File: config.mk
export PLATFORM = ihp-sg13g2
export DESIGN_NAME = instruction_fetch
export DESIGN_NICKNAME = d
export VERILOG_FILES = /design/src/rtl/instruction_fetch.sv
export SDC_FILE = /design/constraint.sdc
export NUM_CORES = 1
export LEC_CHECK = 0
export BUFFER_PORTS_ARGS = -buffer_cell sg13g2_buf_4
export CAP_MARGIN = 0
export CORE_MARGIN = 30
export CORE_UTILIZATION = 40
export CTS_CLUSTER_SIZE = 5
export DETAILED_ROUTE_END_ITERATION = 6
export PLACE_DENSITY = 0.66
export SKIP_LAST_GASP = 1
export SLEW_MARGIN = 25
export SYNTH_ARGS = -nofsm -noshare
export SYNTH_HDL_FRONTEND = slang
export SYNTH_SLANG_ARGS = --single-unit
File: constraint.sdc
create_clock -name clk -period 2.3 [get_ports clk]
set_clock_uncertainty 0.2 [all_clocks]
set_input_delay 0.46 -clock clk [delete_from_list [all_inputs] [get_ports clk]]
set_output_delay 0.46 -clock clk [all_outputs]
set_load 0.005 [all_outputs]
File: src/rtl/instruction_fetch.sv
// instruction_fetch
// -----------------
// Fetch stage front end between the program counter and decode. It issues one
// single-word Wishbone-classic read per instruction. It hands the returned word to
// decode over a valid/ready handshake. It pulses pc_count when decode takes the
// word, so the program counter advances.
//
// Ports
//   clk, reset   : clock and synchronous active-high reset
//   pc           : current program counter (byte address)
//   pc_count     : advance PC by 4 (combinational, one-cycle pulse)
//   flush        : redirect, discard any in-flight or held fetch
//   mem_cyc/stb  : bus cycle / strobe (always asserted together)
//   mem_adr      : word-aligned byte address of the read
//   mem_dat_r    : read data, valid while mem_ack is high
//   mem_ack      : read acknowledge
//   instr        : fetched word (NOP_INSTR when faulted)
//   instr_pc     : PC the instruction was fetched from
//   instr_fault  : misaligned PC or bus timeout
//   instr_valid  : instr/instr_pc/instr_fault are valid
//   instr_ready  : decode accepts this cycle
module instruction_fetch #(
  parameter int          TIMEOUT_CYCLES = 255,
  parameter logic [31:0] NOP_INSTR      = 32'h00000013
) (
  input  logic        clk,
  input  logic        reset,
  input  logic [31:0] pc,
  output logic        pc_count,
  input  logic        flush,
  output logic        mem_cyc,
  output logic        mem_stb,
  output logic [31:0] mem_adr,
  input  logic [31:0] mem_dat_r,
  input  logic        mem_ack,
  output logic [31:0] instr,
  output logic [31:0] instr_pc,
  output logic        instr_fault,
  output logic        instr_valid,
  input  logic        instr_ready
);

  // The counter only has to reach TIMEOUT_CYCLES-1. Keep at least one bit so
  // the design still elaborates when the timeout is disabled.
  localparam int CW = (TIMEOUT_CYCLES > 1) ? $clog2(TIMEOUT_CYCLES) : 1;
  localparam logic [CW-1:0] LAST_COUNT =
    CW'((TIMEOUT_CYCLES > 0) ? TIMEOUT_CYCLES - 1 : 0);

  typedef enum logic [1:0] {
    IDLE,
    REQ,
    DISCARD,
    HOLD
  } state_t;

  state_t      state_q, state_n;
  logic        bus_q, bus_n;
  logic [31:0] adr_q, adr_n;
  logic [31:0] instr_q, instr_n;
  logic [31:0] instr_pc_q, instr_pc_n;
  logic        fault_q, fault_n;
  logic        valid_q, valid_n;
  logic [CW-1:0] count_q, count_n;
  logic        timeout_hit;

  assign timeout_hit = (TIMEOUT_CYCLES != 0) && (count_q == LAST_COUNT);

  assign mem_cyc     = bus_q;
  assign mem_stb     = bus_q;
  assign mem_adr     = adr_q;
  assign instr       = instr_q;
  assign instr_pc    = instr_pc_q;
  assign instr_fault = fault_q;
  assign instr_valid = valid_q;

  // The word leaves on the same edge the program counter steps. A redirect
  // suppresses the step because execute is loading the PC in that cycle.
  assign pc_count = valid_q & instr_ready & ~flush;

  // State and output registers. A reset drops the bus cycle at once. The
  // interconnect shares this reset, so no stale ack follows.
  always_ff @(posedge clk) begin
    if (reset) begin
      state_q    <= IDLE;
      bus_q      <= 1'b0;
      adr_q      <= '0;
      instr_q    <= '0;
      instr_pc_q <= '0;
      fault_q    <= 1'b0;
      valid_q    <= 1'b0;
      count_q    <= '0;
    end else begin
      state_q    <= state_n;
      bus_q      <= bus_n;
      adr_q      <= adr_n;
      instr_q    <= instr_n;
      instr_pc_q <= instr_pc_n;
      fault_q    <= fault_n;
      valid_q    <= valid_n;
      count_q    <= count_n;
    end
  end

  // Next-state and next-output logic. Every register holds its value unless
  // a state below changes it. This keeps adr/stb stable while a request waits.
  always_comb begin
    state_n    = state_q;
    bus_n      = bus_q;
    adr_n      = adr_q;
    instr_n    = instr_q;
    instr_pc_n = instr_pc_q;
    fault_n    = fault_q;
    valid_n    = valid_q;
    count_n    = count_q;

    unique case (state_q)
      IDLE: begin
        if (flush) begin
          state_n = IDLE;
        end else if (pc[1:0] != 2'b00) begin
          // A misaligned PC never reaches the bus. Report it as a faulted
          // word so decode can raise the exception in program order.
          state_n    = HOLD;
          instr_n    = NOP_INSTR;
          instr_pc_n = pc;
          fault_n    = 1'b1;
          valid_n    = 1'b1;
        end else begin
          state_n    = REQ;
          bus_n      = 1'b1;
          adr_n      = pc;
          instr_pc_n = pc;
          count_n    = '0;
        end
      end

      REQ: begin
        count_n = count_q + 1'b1;
        if (mem_ack && !flush) begin
          state_n = HOLD;
          bus_n   = 1'b0;
          instr_n = mem_dat_r;
          fault_n = 1'b0;
          valid_n = 1'b1;
        end else if (mem_ack) begin
          state_n = IDLE;
          bus_n   = 1'b0;
        end else if (flush) begin
          // The slave is already committed to this read. Keep the strobe up
          // until it answers, then throw the data away.
          state_n = DISCARD;
        end else if (timeout_hit) begin
          state_n = HOLD;
          bus_n   = 1'b0;
          instr_n = NOP_INSTR;
          fault_n = 1'b1;
          valid_n = 1'b1;
        end
      end

      DISCARD: begin
        count_n = count_q + 1'b1;
        if (mem_ack || timeout_hit) begin
          state_n = IDLE;
          bus_n   = 1'b0;
        end
      end

      HOLD: begin
        if (flush || instr_ready) begin
          state_n = IDLE;
          valid_n = 1'b0;
        end
      end

      default: begin
        state_n = IDLE;
      end
    endcase
  end

endmodule

# [Yosys cells after proc, flatten, opt, wreduce, memory -nomap -nowiden]
# Index checks and enable logic that the tools add are counted.
# Widths: inputs -> output; s select.
[classes] add_sub_neg=1 eq_ne=15 mux=37 n_bitwise=4 n_reduce_logical=18
[op_table] op="$mux 32" count=6
[op_table] op="$pmux 32 s2" count=1
[op_table] op="$mux 2" count=8
[op_table] op="$mux 8" count=2
[op_table] op="$pmux 8 s2" count=1
[op_table] op="$mux 1" count=15
[op_table] op="$reduce_and 6->1" count=2
[op_table] op="$ne 2x2->1 const B" count=5
[op_table] op="$ne 3x3->1 const B" count=3
[op_table] op="$reduce_and 3->1" count=3
[op_table] op="$add 8x1->8 const B" count=1
[op_table] op="$eq 8x8->1 const B" count=1
[op_table] op="$ne 4x4->1 const B" count=2
[op_table] op="$pmux 2 s4" count=1
[op_table] op="$reduce_and 7->1" count=1
[op_table] op="$pmux 1 s3" count=2
[op_table] op="$reduce_bool 2->1" count=3
[op_table] op="$reduce_bool 3->1" count=2
[op_table] op="$ne 5x5->1 const B" count=1
[op_table] op="$eq 2x2->1 const B" count=2
[op_table] op="$and 1x1->1" count=2
[op_table] op="$eq 2x1->1 const B" count=1
[op_table] op="$logic_not 2->1" count=1
[op_table] op="$logic_or 1x1->1" count=2
[op_table] op="6 further kinds" count=7
[word_totals] ff_bits=109 output_inout_bits=101

# [Depth between registers and ports, before layout]
# Gate-level depths: netlist (run 1).
[logic_depth] word_depth=6 depth_mapped=7

# [Least setup slack after synthesis (run 1)]
# OpenSTA, ideal clock, no wires.
[synth_timing] path_kind="input-to-reg" start="in flush" end="reg count_q[4]" t_arrival_ps=1216 t_required_ps=1978 setup_slack_ps=763 stages=6 cell_sequence="buf_2 or3_1 a21o_1 buf_1 nor3_1 mux2_1"
[synth_via] elab_chain_len=2
[synth_lines] element="start, declared" line="30" rtl="input logic flush,"
[synth_lines] element="$ne 2x2->1 (no source line)"
[synth_lines] element="$reduce_and 3->1 (no source line)"
[synth_lines] element="end signal, assigned" line="100" rtl="count_q <= count_n;"
[synth_lines] element="end, declared" line="63" rtl="logic [CW-1:0] count_q, count_n;"
# Every way passes these cells.
# A chain may end at the register's enable or synchronous reset.

# [Final worst setup path (run 1)]
[layout_timing] start="in flush" end="reg instr_q[6] (netlist: instr[6])"
[layout_via] elab_chain_len=4
[layout_lines] element="$logic_not 1->1" line="139" rtl="if (mem_ack && !flush) begin"
[layout_lines] element="$logic_and 1x1->1" line="139"
[layout_lines] element="$ne 3x3->1 (no source line) / $mux 32 (equally long branches)"
[layout_lines] element="$reduce_and 6->1 (no source line) / $pmux 32 s2 (equally long branches)"
[layout_lines] element="end signal, assigned" line="96" rtl="instr_q <= instr_n;"
[layout_lines] element="end, declared" line="59" rtl="logic [31:0] instr_q, instr_n;"
# Parallel ways exist; a longest one is shown, timed or not.

==> out/metrics.csv, run 1 <==
metric,value,unit
Worst Path Max Fanout,8,
largest net degree at the start of global routing,17,
postcts setup bufs,0,
actual slew at the worst max-slew pin,0.327,ns
peak supply drop,7.71,mV
vias in the first global route,4546,
drt wl/cell,26.2,um
vias,4273,
CP dominant cell by count,buf_1,
Setup Viol. Count Final,0,
critical path endpoint category,flip-flop,
minimum clock period,1.62,ns
Ys Warns,1,
DRC Markers,0,
# IOs,170,
Final Cycle Share,70.3,%
Port Buffers,169,
P_leak,0.652,uW
post-layout util,58.9,%
Initial DRT Pass Iterations,4,
final slew viol count,0,
cts hold-fix bufs,0,
remaining antenna violation count after routing,0,
"Hold Vio Cnt, Final",0,
share of cells above drive strength 1,23.2,%
GR Util All Layers,6.87,%
fill cell count,1154,
Iteration-0 DRC Markers,236,
clock root buffer master,buf_8,
max_slew headroom,87.0,%
Rows,39,
Tap Cells,0,
CTS buffer count,17,
Post-DP HPWL,18.4,mm
post-route worst setup slack,0.684,ns
sequential area share after synthesis,60.4,%
startpoint types,input port,
"most common cell after layout, fill and taps aside",nand2_1,
die area,0.0435,mm2
outcome,finished with violations,
MaxCap Viol Count,0,
P per Cell Area,362,mW/mm2
Max Root-Sink Buffers,2,
Fmax,619,MHz
"Req. time, crit path",2.26,ns
Unique masters post-synth,27,
slowest CP cell,and4_1,
design area,0.0129,mm2
CTS tree,built,
most frequent cells in the layout,"nand2_1, buf_4, dfrbpq_1, tiehi, a21oi_1",
clock sinks,109,
GR Overflow Total,0,
CP Class,input port to flip-flop,
Initial Util,40.4,%
TNS Setup,0,ns
Vias/cell,5.14,
P&R area growth vs syn,45.7,%
Mapped Area,0.00884,mm2
max-fanout violation count,1,
nets,900,
Syn Inst Count,526,
ANT cells,0,
floorplan core area,0.0219,mm2
syn avg cell area,16.8,um2
final WL,21.8,mm
"CTS clk-pin slew, worst paths",0.03,ns
Synth Register Bits,109,
CP peak stage delay,0.31,ns
pre-CTS WS,0.391,ns
Placed Area,0.0121,mm2
critical path cell sequence,buf_4 -> buf_1 -> nor2_1 -> and4_1 -> buf_2 -> buf_1 -> nand2_1 -> o21ai_1,
unrepaired setup endpoints after global routing,false,
die boundary height,209,um
"Primary FF master, synth",dfrbpq_1,
failing checks,fanout limit,
antenna violations before repair,0,
CTS H-tree lvls,4,
Die X-Extent,209,um
first-pass GRT wire length,32.7,mm
worst-skew pair later-pin latency,0.30,ns
post-CTS sizing,0,
worst hold-check path type,flip-flop to flip-flop,
WP data arrival,1.58,ns
placer congestion estimate,0.596,
## cell usage after synthesis (all sizes together), types with 5 or more instances
library cell  count  share of area (%)
buf              38                3.6
nor3              5               0.60
o21ai            37                3.8
and2             11                1.1
nor2             11               0.90
nor2b             7               0.72
or2               5               0.51
mux2              6                1.2
nand3             5               0.51
a21oi            69                7.1
nand2           188                 15
inv              12               0.74
dfrbpq          109                 60
## registers in the layout, summed over array words and instances, names as in the netlist
signal	count
instr	32
instr_pc	32
mem_adr	32
count_q	8
state_q	2
instr_fault	1
instr_valid	1
mem_cyc	1
## final cells by class
class	instances	area, um2	share of cell area (%)
Timing Repair Buffer	216	2800	21.8
Inverter	12	65.3	0.507
Tie cell	109	791	6.15
Clock buffer	17	749	5.82
Sequential cell	109	5340	41.5
Clock inverter	3	16.3	0.127
Multi-Input combinational cell	366	3110	24.1
## worst max-delay path, delay by kind of cell
kind / cells / cell delay, ns
AO/OA/AOI/OAI: 1 / 0.05
buffers and inverters: 4 / 0.52
AND/OR/NAND/NOR: 3 / 0.55
## layer usage
metal / vias to the layer above / routed length, um / track usage (%)
Metal5: - / 0 / 0
Metal1: 2307 / - / -
Metal2: 1928 / 11300 / 16.7
Metal3: 38 / 10400 / 11.3
Metal4: 0 / 157 / 0
## report_power, final
| part | switching [uW] | internal (uW) |
|---|---|---|
| registers | 34.7 | 2670 |
| logic | 190 | 185 |
| clock network | 528 | 1050 |
## kinds of logic after synthesis
kind of cell | Yosys count | synth area share (%)
and+or+nand+nor | 244 | 21.5
AOI/OAI and AO/OA | 115 | 12.3
DFF | 109 | 60.4
buffers and inverters | 50 | 4.33
muxes | 6 | 1.23
xor gates and xnor gates | 1 | 0.164
other | 1 | 0.0821
## worst paths after layout
path	depth (start not counted)	from	end	slack [ns]
worst max-delay path	8	flush	instr[6]	0.68
worst min-delay path	1	mem_adr[0]	mem_adr[0]	0.08
worst max register to register	6	count_q[2]	instr[6]	0.70
worst min register to register	1	mem_adr[0]	mem_adr[0]	0.08
## per-stage QoR
stage,total power [uW],cells,hold slack (ns)
final,4650,832,0.0765
after global routing,4810,832,0.0783
after CTS,4700,832,0.0789
after detailed placement,3110,812,0.0697
after global placement,3100,812,0.0677
after floorplan,2880,634,0.0625
No activity file was read; power rests on OpenSTA's default activity.
==> run 2, diff against run 1 <==
clock period = 1.7 ns   (was 2.3 ns; I/O delays follow)
==> run 2 against run 1 <==
Net effect:
- the flow still finishes with violations (fanout limit)
- worst hold slack got worse by 0.061 ns
- final cell count increased by 6.6%
- sequential power increased by 36%
- critical path type is now flip-flop to flip-flop
- first-iteration DRC count decreased by 12%
- via count increased by 3.7%
- non-clock buffer count increased by 55
- utilization increased by 3.8 points
- power increased by 37%
- routed wire length increased by 5.1%
==> out/metrics.csv, run 2 (synthesis results as in run 1) <==
metric,value,unit
outcome,finished with violations,
failing checks,fanout limit,
Tap Cells,0,
DP Cell Count,823,
first-pass GRT wire length,34.1,mm
P_leak,0.621,uW
vias,4430,
TNS Setup,0,ns
most frequent cells in the layout,"nand2_1, buf_4, dfrbpq_1, tiehi, a21oi_1",
final slew viol count,0,
DRC Markers,0,
final WL,22.9,mm
Post-DP HPWL,18.8,mm
"CTS clk-pin slew, worst paths",0.03,ns
remaining antenna violation count after routing,0,
die boundary height,209,um
Initial DRT Pass Iterations,4,
floorplan core area,0.0219,mm2
Setup Viol. Count Final,0,
largest net degree at the start of global routing,17,
vias in the first global route,4734,
max-fanout violation count,1,
max_slew headroom,90.5,%
ANT cells,0,
die area,0.0435,mm2
drt wl/cell,25.8,um
worst hold-check path type,input port to flip-flop,
GR Util All Layers,7.10,%
startpoint types,flip-flop,
Worst Path Max Fanout,5,
# IOs,170,
CTS tree,built,
Iteration-0 DRC Markers,208,
Final Cycle Share,90.0,%
P&R area growth vs syn,55.1,%
share of cells above drive strength 1,21.9,%
"Hold Vio Cnt, Final",0,
slowest CP cell,nand4_1,
Metal3 WL post-DR,10.5,mm
clock sinks,109,
Comb pwr share,9.3,%
minimum clock period,1.53,ns
P per Cell Area,466,mW/mm2
placer congestion estimate,0.596,
critical path cell sequence,and4_1 -> nand4_1 -> buf_1 -> a21o_1 -> a221oi_1,
area of the multi-input gates,0.00311,mm2
CP peak stage delay,0.25,ns
Reg power frac,57.3,%
fill cell count,1099,
unrepaired setup endpoints after global routing,false,
pre-CTS WS,0.166,ns
WL Metal2,12.1,mm
Metal4 Routed Length,361,um
Non-Filler Instances,887,
Rows,39,
CTS buffer count,17,
Initial Util,40.4,%
switch share,16.3,%
Port Buffers,169,
clock root buffer master,buf_8,
"Req. time, crit path",1.65,ns
GR Overflow Total,0,
Vias/cell,4.99,
Die X-Extent,209,um
nets,955,
actual slew at the worst max-slew pin,0.239,ns
clock share of power,33.4,%
CTS H-tree lvls,4,
FF+latch area,0.00534,mm2
post-CTS sizing,0,
antenna violations before repair,0,
WP data arrival,1.48,ns
peak supply drop,7.15,mV
post-route worst setup slack,0.170,ns
CP Class,flip-flop to flip-flop,
NetSw,1040,uW
Pint,5340,uW
critical path endpoint category,flip-flop,
Reg2Reg Setup Slack,0.17,ns
MaxCap Viol Count,0,
Fmax,653,MHz
worst-skew pair later-pin latency,0.30,ns
"most common cell after layout, fill and taps aside",nand2_1,
Max Root-Sink Buffers,2,
==> run 2: power groups by stage <==
stage | Clock [uW] | Combinational, uW | Sequential [uW]
after floorplan | 0 | 225 | 3680
after global placement | 0 | 523 | 3690
after detailed placement | 0 | 531 | 3690
after CTS | 2180 | 587 | 3660
after global routing | 2280 | 659 | 3660
final | 2130 | 594 | 3660
==> run 2: worst paths after layout <==
path	to	cells after the start	start
setup / recovery	instr_valid	5	count_q[4]
hold / removal	instr[19]	3	mem_dat_r[19]
setup reg to reg	instr_valid	5	count_q[4]
hold reg to reg	mem_adr[0]	1	mem_adr[0]
==> run 2: metal layers <==
| layer | global-route usage (%) | vias to the layer above | share of wire (%) |
|---|---|---|---|
| Metal5 | 0 | - | 0 |
| Metal2 | 17.5 | 1960 | 53 |
| Metal3 | 11.5 | 48 | 46 |
| Metal4 | 0 | 0 | 1.6 |
| Metal1 | - | 2422 | - |
==> run 2: critical path, delay by kind of cell, from the launching register on <==
kind | cells | cell delay (ns)
DFF | 1 | 0.20
AOI/OAI and AO/OA | 2 | 0.37
buffers and inverters | 1 | 0.17
and+or+nand+nor | 2 | 0.45
==> run 2: cell type report <==
| type | instances | area share, % |
|---|---|---|
| flip-flops and latches | 109 | 39.0 |
| repair buffers | 271 | 26.5 |
| multi-input cells | 366 | 22.7 |
| tie cells | 109 | 5.77 |
| clock buffers | 17 | 5.47 |
| inverters | 12 | 0.477 |
| clock inverters | 3 | 0.119 |
==> run 2: stage by stage <==
step	total power [uW]	instance area, um2	hold slack [ns]	util [%]
global route	6600	13700	0.00628	62.7
finish	6380	13700	0.0157	62.7
detailed placement	4220	12200	0.0685	55.9
CTS	6420	13600	0.000873	62.1
global placement	4210	12200	0.0673	55.9
floorplan	3900	9620	0.0625	-
==> run 2: what timing repair did <==
action,4_1_cts,5_1_grt
setup buffers,0,0
endpoints found under the hold margin,40,12
hold buffers,36,8
==> run 3, diff against run 2 <==
TNS_END_PERCENT = 30   (was default)
clock period = 2 ns   (was 1.7 ns; I/O delays follow)
==> run 3 against run 2 <==
Net effect:
- the flow still finishes with violations (fanout limit)
- global-route usage shrank 0.33 points
- first-iteration DRC count shrank 16%
- via count shrank 4.9%
- largest cell class unchanged
- critical endpoint is now instr_pc[25]
- sequential power shrank 15%
- register-to-register slack gained 0.32 ns
==> out/metrics.csv, run 3 (synthesis results as in run 1) <==
metric,value,unit
outcome,finished with violations,
failing checks,fanout limit,
gr busiest metal,Metal2,
nets,904,
post-route worst setup slack,0.486,ns
CP Class,flip-flop to flip-flop,
area of the multi-input gates,0.00311,mm2
Max Root-Sink Buffers,2,
Vias/cell,5.04,
P per Cell Area,415,mW/mm2
CP dominant cell by count,buf_1,
CP peak stage delay,0.22,ns
startpoint types,flip-flop,
clock sinks,109,
first-pass GRT wire length,32.4,mm
grt Metal4 use,0.113,%
final WL,21.8,mm
P&R area growth vs syn,46.1,%
share of cells above drive strength 1,23.1,%
r2r startpoint,state_q[1],
Reg2Reg Setup Slack,0.49,ns
Worst Path Max Fanout,8,
Die X-Extent,209,um
WP data arrival,1.48,ns
Rows,39,
hold endpoint,instr[16],
TNS Setup,0,ns
floorplan core area,0.0219,mm2
"Hold Vio Cnt, Final",0,
WHS Path Cells,3,
pre-CTS WS,0.247,ns
die area,0.0435,mm2
Metal2 GRT Util,16.3,%
P_leak,0.654,uW
most frequent cells in the layout,"nand2_1, buf_4, dfrbpq_1, tiehi, a21oi_1",
die boundary height,209,um
CTS H-tree lvls,4,
Tap Cells,0,
final slew viol count,0,
GR Util All Layers,6.77,%
placer congestion estimate,0.595,
vias in the first global route,4508,
hold path startpoint,mem_dat_r[16],
"CTS clk-pin slew, worst paths",0.03,ns
slowest CP cell,buf_1,
Metal3 Usage GRT,11.3,%
Iteration-0 DRC Markers,174,
critical path endpoint category,flip-flop,
DRC Markers,0,
worst-skew pair later-pin latency,0.29,ns
remaining antenna violation count after routing,0,
postcts setup bufs,0,
max_slew headroom,88.7,%
GR Overflow Total,0,
worst r2r dst,instr_pc[25],
post-CTS sizing,0,
Fmax,661,MHz
worst hold-check path type,input port to flip-flop,
Final Cycle Share,75.7,%
actual slew at the worst max-slew pin,0.284,ns
unrepaired setup endpoints after global routing,false,
clock root buffer master,buf_8,
Port Buffers,169,
CTS tree,built,
Initial DRT Pass Iterations,4,
max-fanout violation count,1,
vias,4214,
critical path cell sequence,nor3_2 -> buf_1 -> buf_1 -> buf_1 -> nand2_1 -> a21oi_1,
largest net degree at the start of global routing,17,
Power Total,5350,uW
ANT cells,0,
cts hold-fix bufs,0,
"Req. time, crit path",1.96,ns
Initial Util,40.4,%
Setup Viol. Count Final,0,
minimum clock period,1.51,ns
# IOs,170,
FF+latch area,0.00534,mm2
Post-DP HPWL,18.4,mm
worst reg2reg path depth,6,
peak supply drop,10.8,mV
CTS buffer count,17,
MaxCap Viol Count,0,
fill cell count,1143,
"most common cell after layout, fill and taps aside",nand2_1,
drt wl/cell,26.1,um
antenna violations before repair,0,
## run 3: changes by cell type in the layout (fill, tap and decap cells not counted), sizes merged
cell / change
buf: -7
dlygate4sd3: -44
## run 3: metrics by stage
| step | hold WS, ns | instance area [um2] | instances | utilization [%] |
|---|---|---|---|---|
| 6_report | 0.0618 | 12900 | 836 | 59.0 |
| 2_1_floorplan | 0.0625 | 9620 | 634 | - |
| 5_1_grt | 0.0434 | 12900 | 836 | 59.0 |
| 4_1_cts | 0.0419 | 12900 | 836 | 59.0 |
| 3_5_place_dp | 0.0682 | 12100 | 816 | 55.5 |
| 3_3_place_gp | 0.0671 | 12100 | 816 | 55.5 |
## run 3: worst max path at each step
stage | start | to | slack (ns) | depth (start not counted)
after floorplan | flush | count_q[4] | 0.52 | 6
after global placement | flush | instr_pc[24] | 0.26 | 7
after detailed placement | flush | instr_pc[25] | 0.25 | 7
after CTS | state_q[1] | instr_pc[25] | 0.47 | 6
after global routing | state_q[1] | instr_pc[23] | 0.37 | 6
final | state_q[1] | instr_pc[25] | 0.49 | 6
## run 3: power by group
group,switching (uW),internal (uW)
sequential,38.8,3070
combinational,219,215
clock,609,1200
total,867,4490
## run 3: area by class of cell
type / count / area share (%)
multi-input combinational: 366 / 24.1
clock buffer: 17 / 5.81
timing repair buffer: 220 / 22.0
sequential: 109 / 41.4
inverter: 12 / 0.506
clock inverter: 3 / 0.127
tie: 109 / 6.13
## run 3: critical path: cells and delay by family, from the launching register on
kind | cells | cell delay, ns
buffers and inverters | 3 | 0.60
AND/OR/NAND/NOR | 2 | 0.30
flip-flops | 1 | 0.21
AO/OA/AOI/OAI | 1 | 0.08
## run 3: per-layer routing
metal	share of wire [%]	wire length (um)
Metal2	52	11300
Metal3	47	10200
Metal4	1.4	304
Metal5	0.0092	2
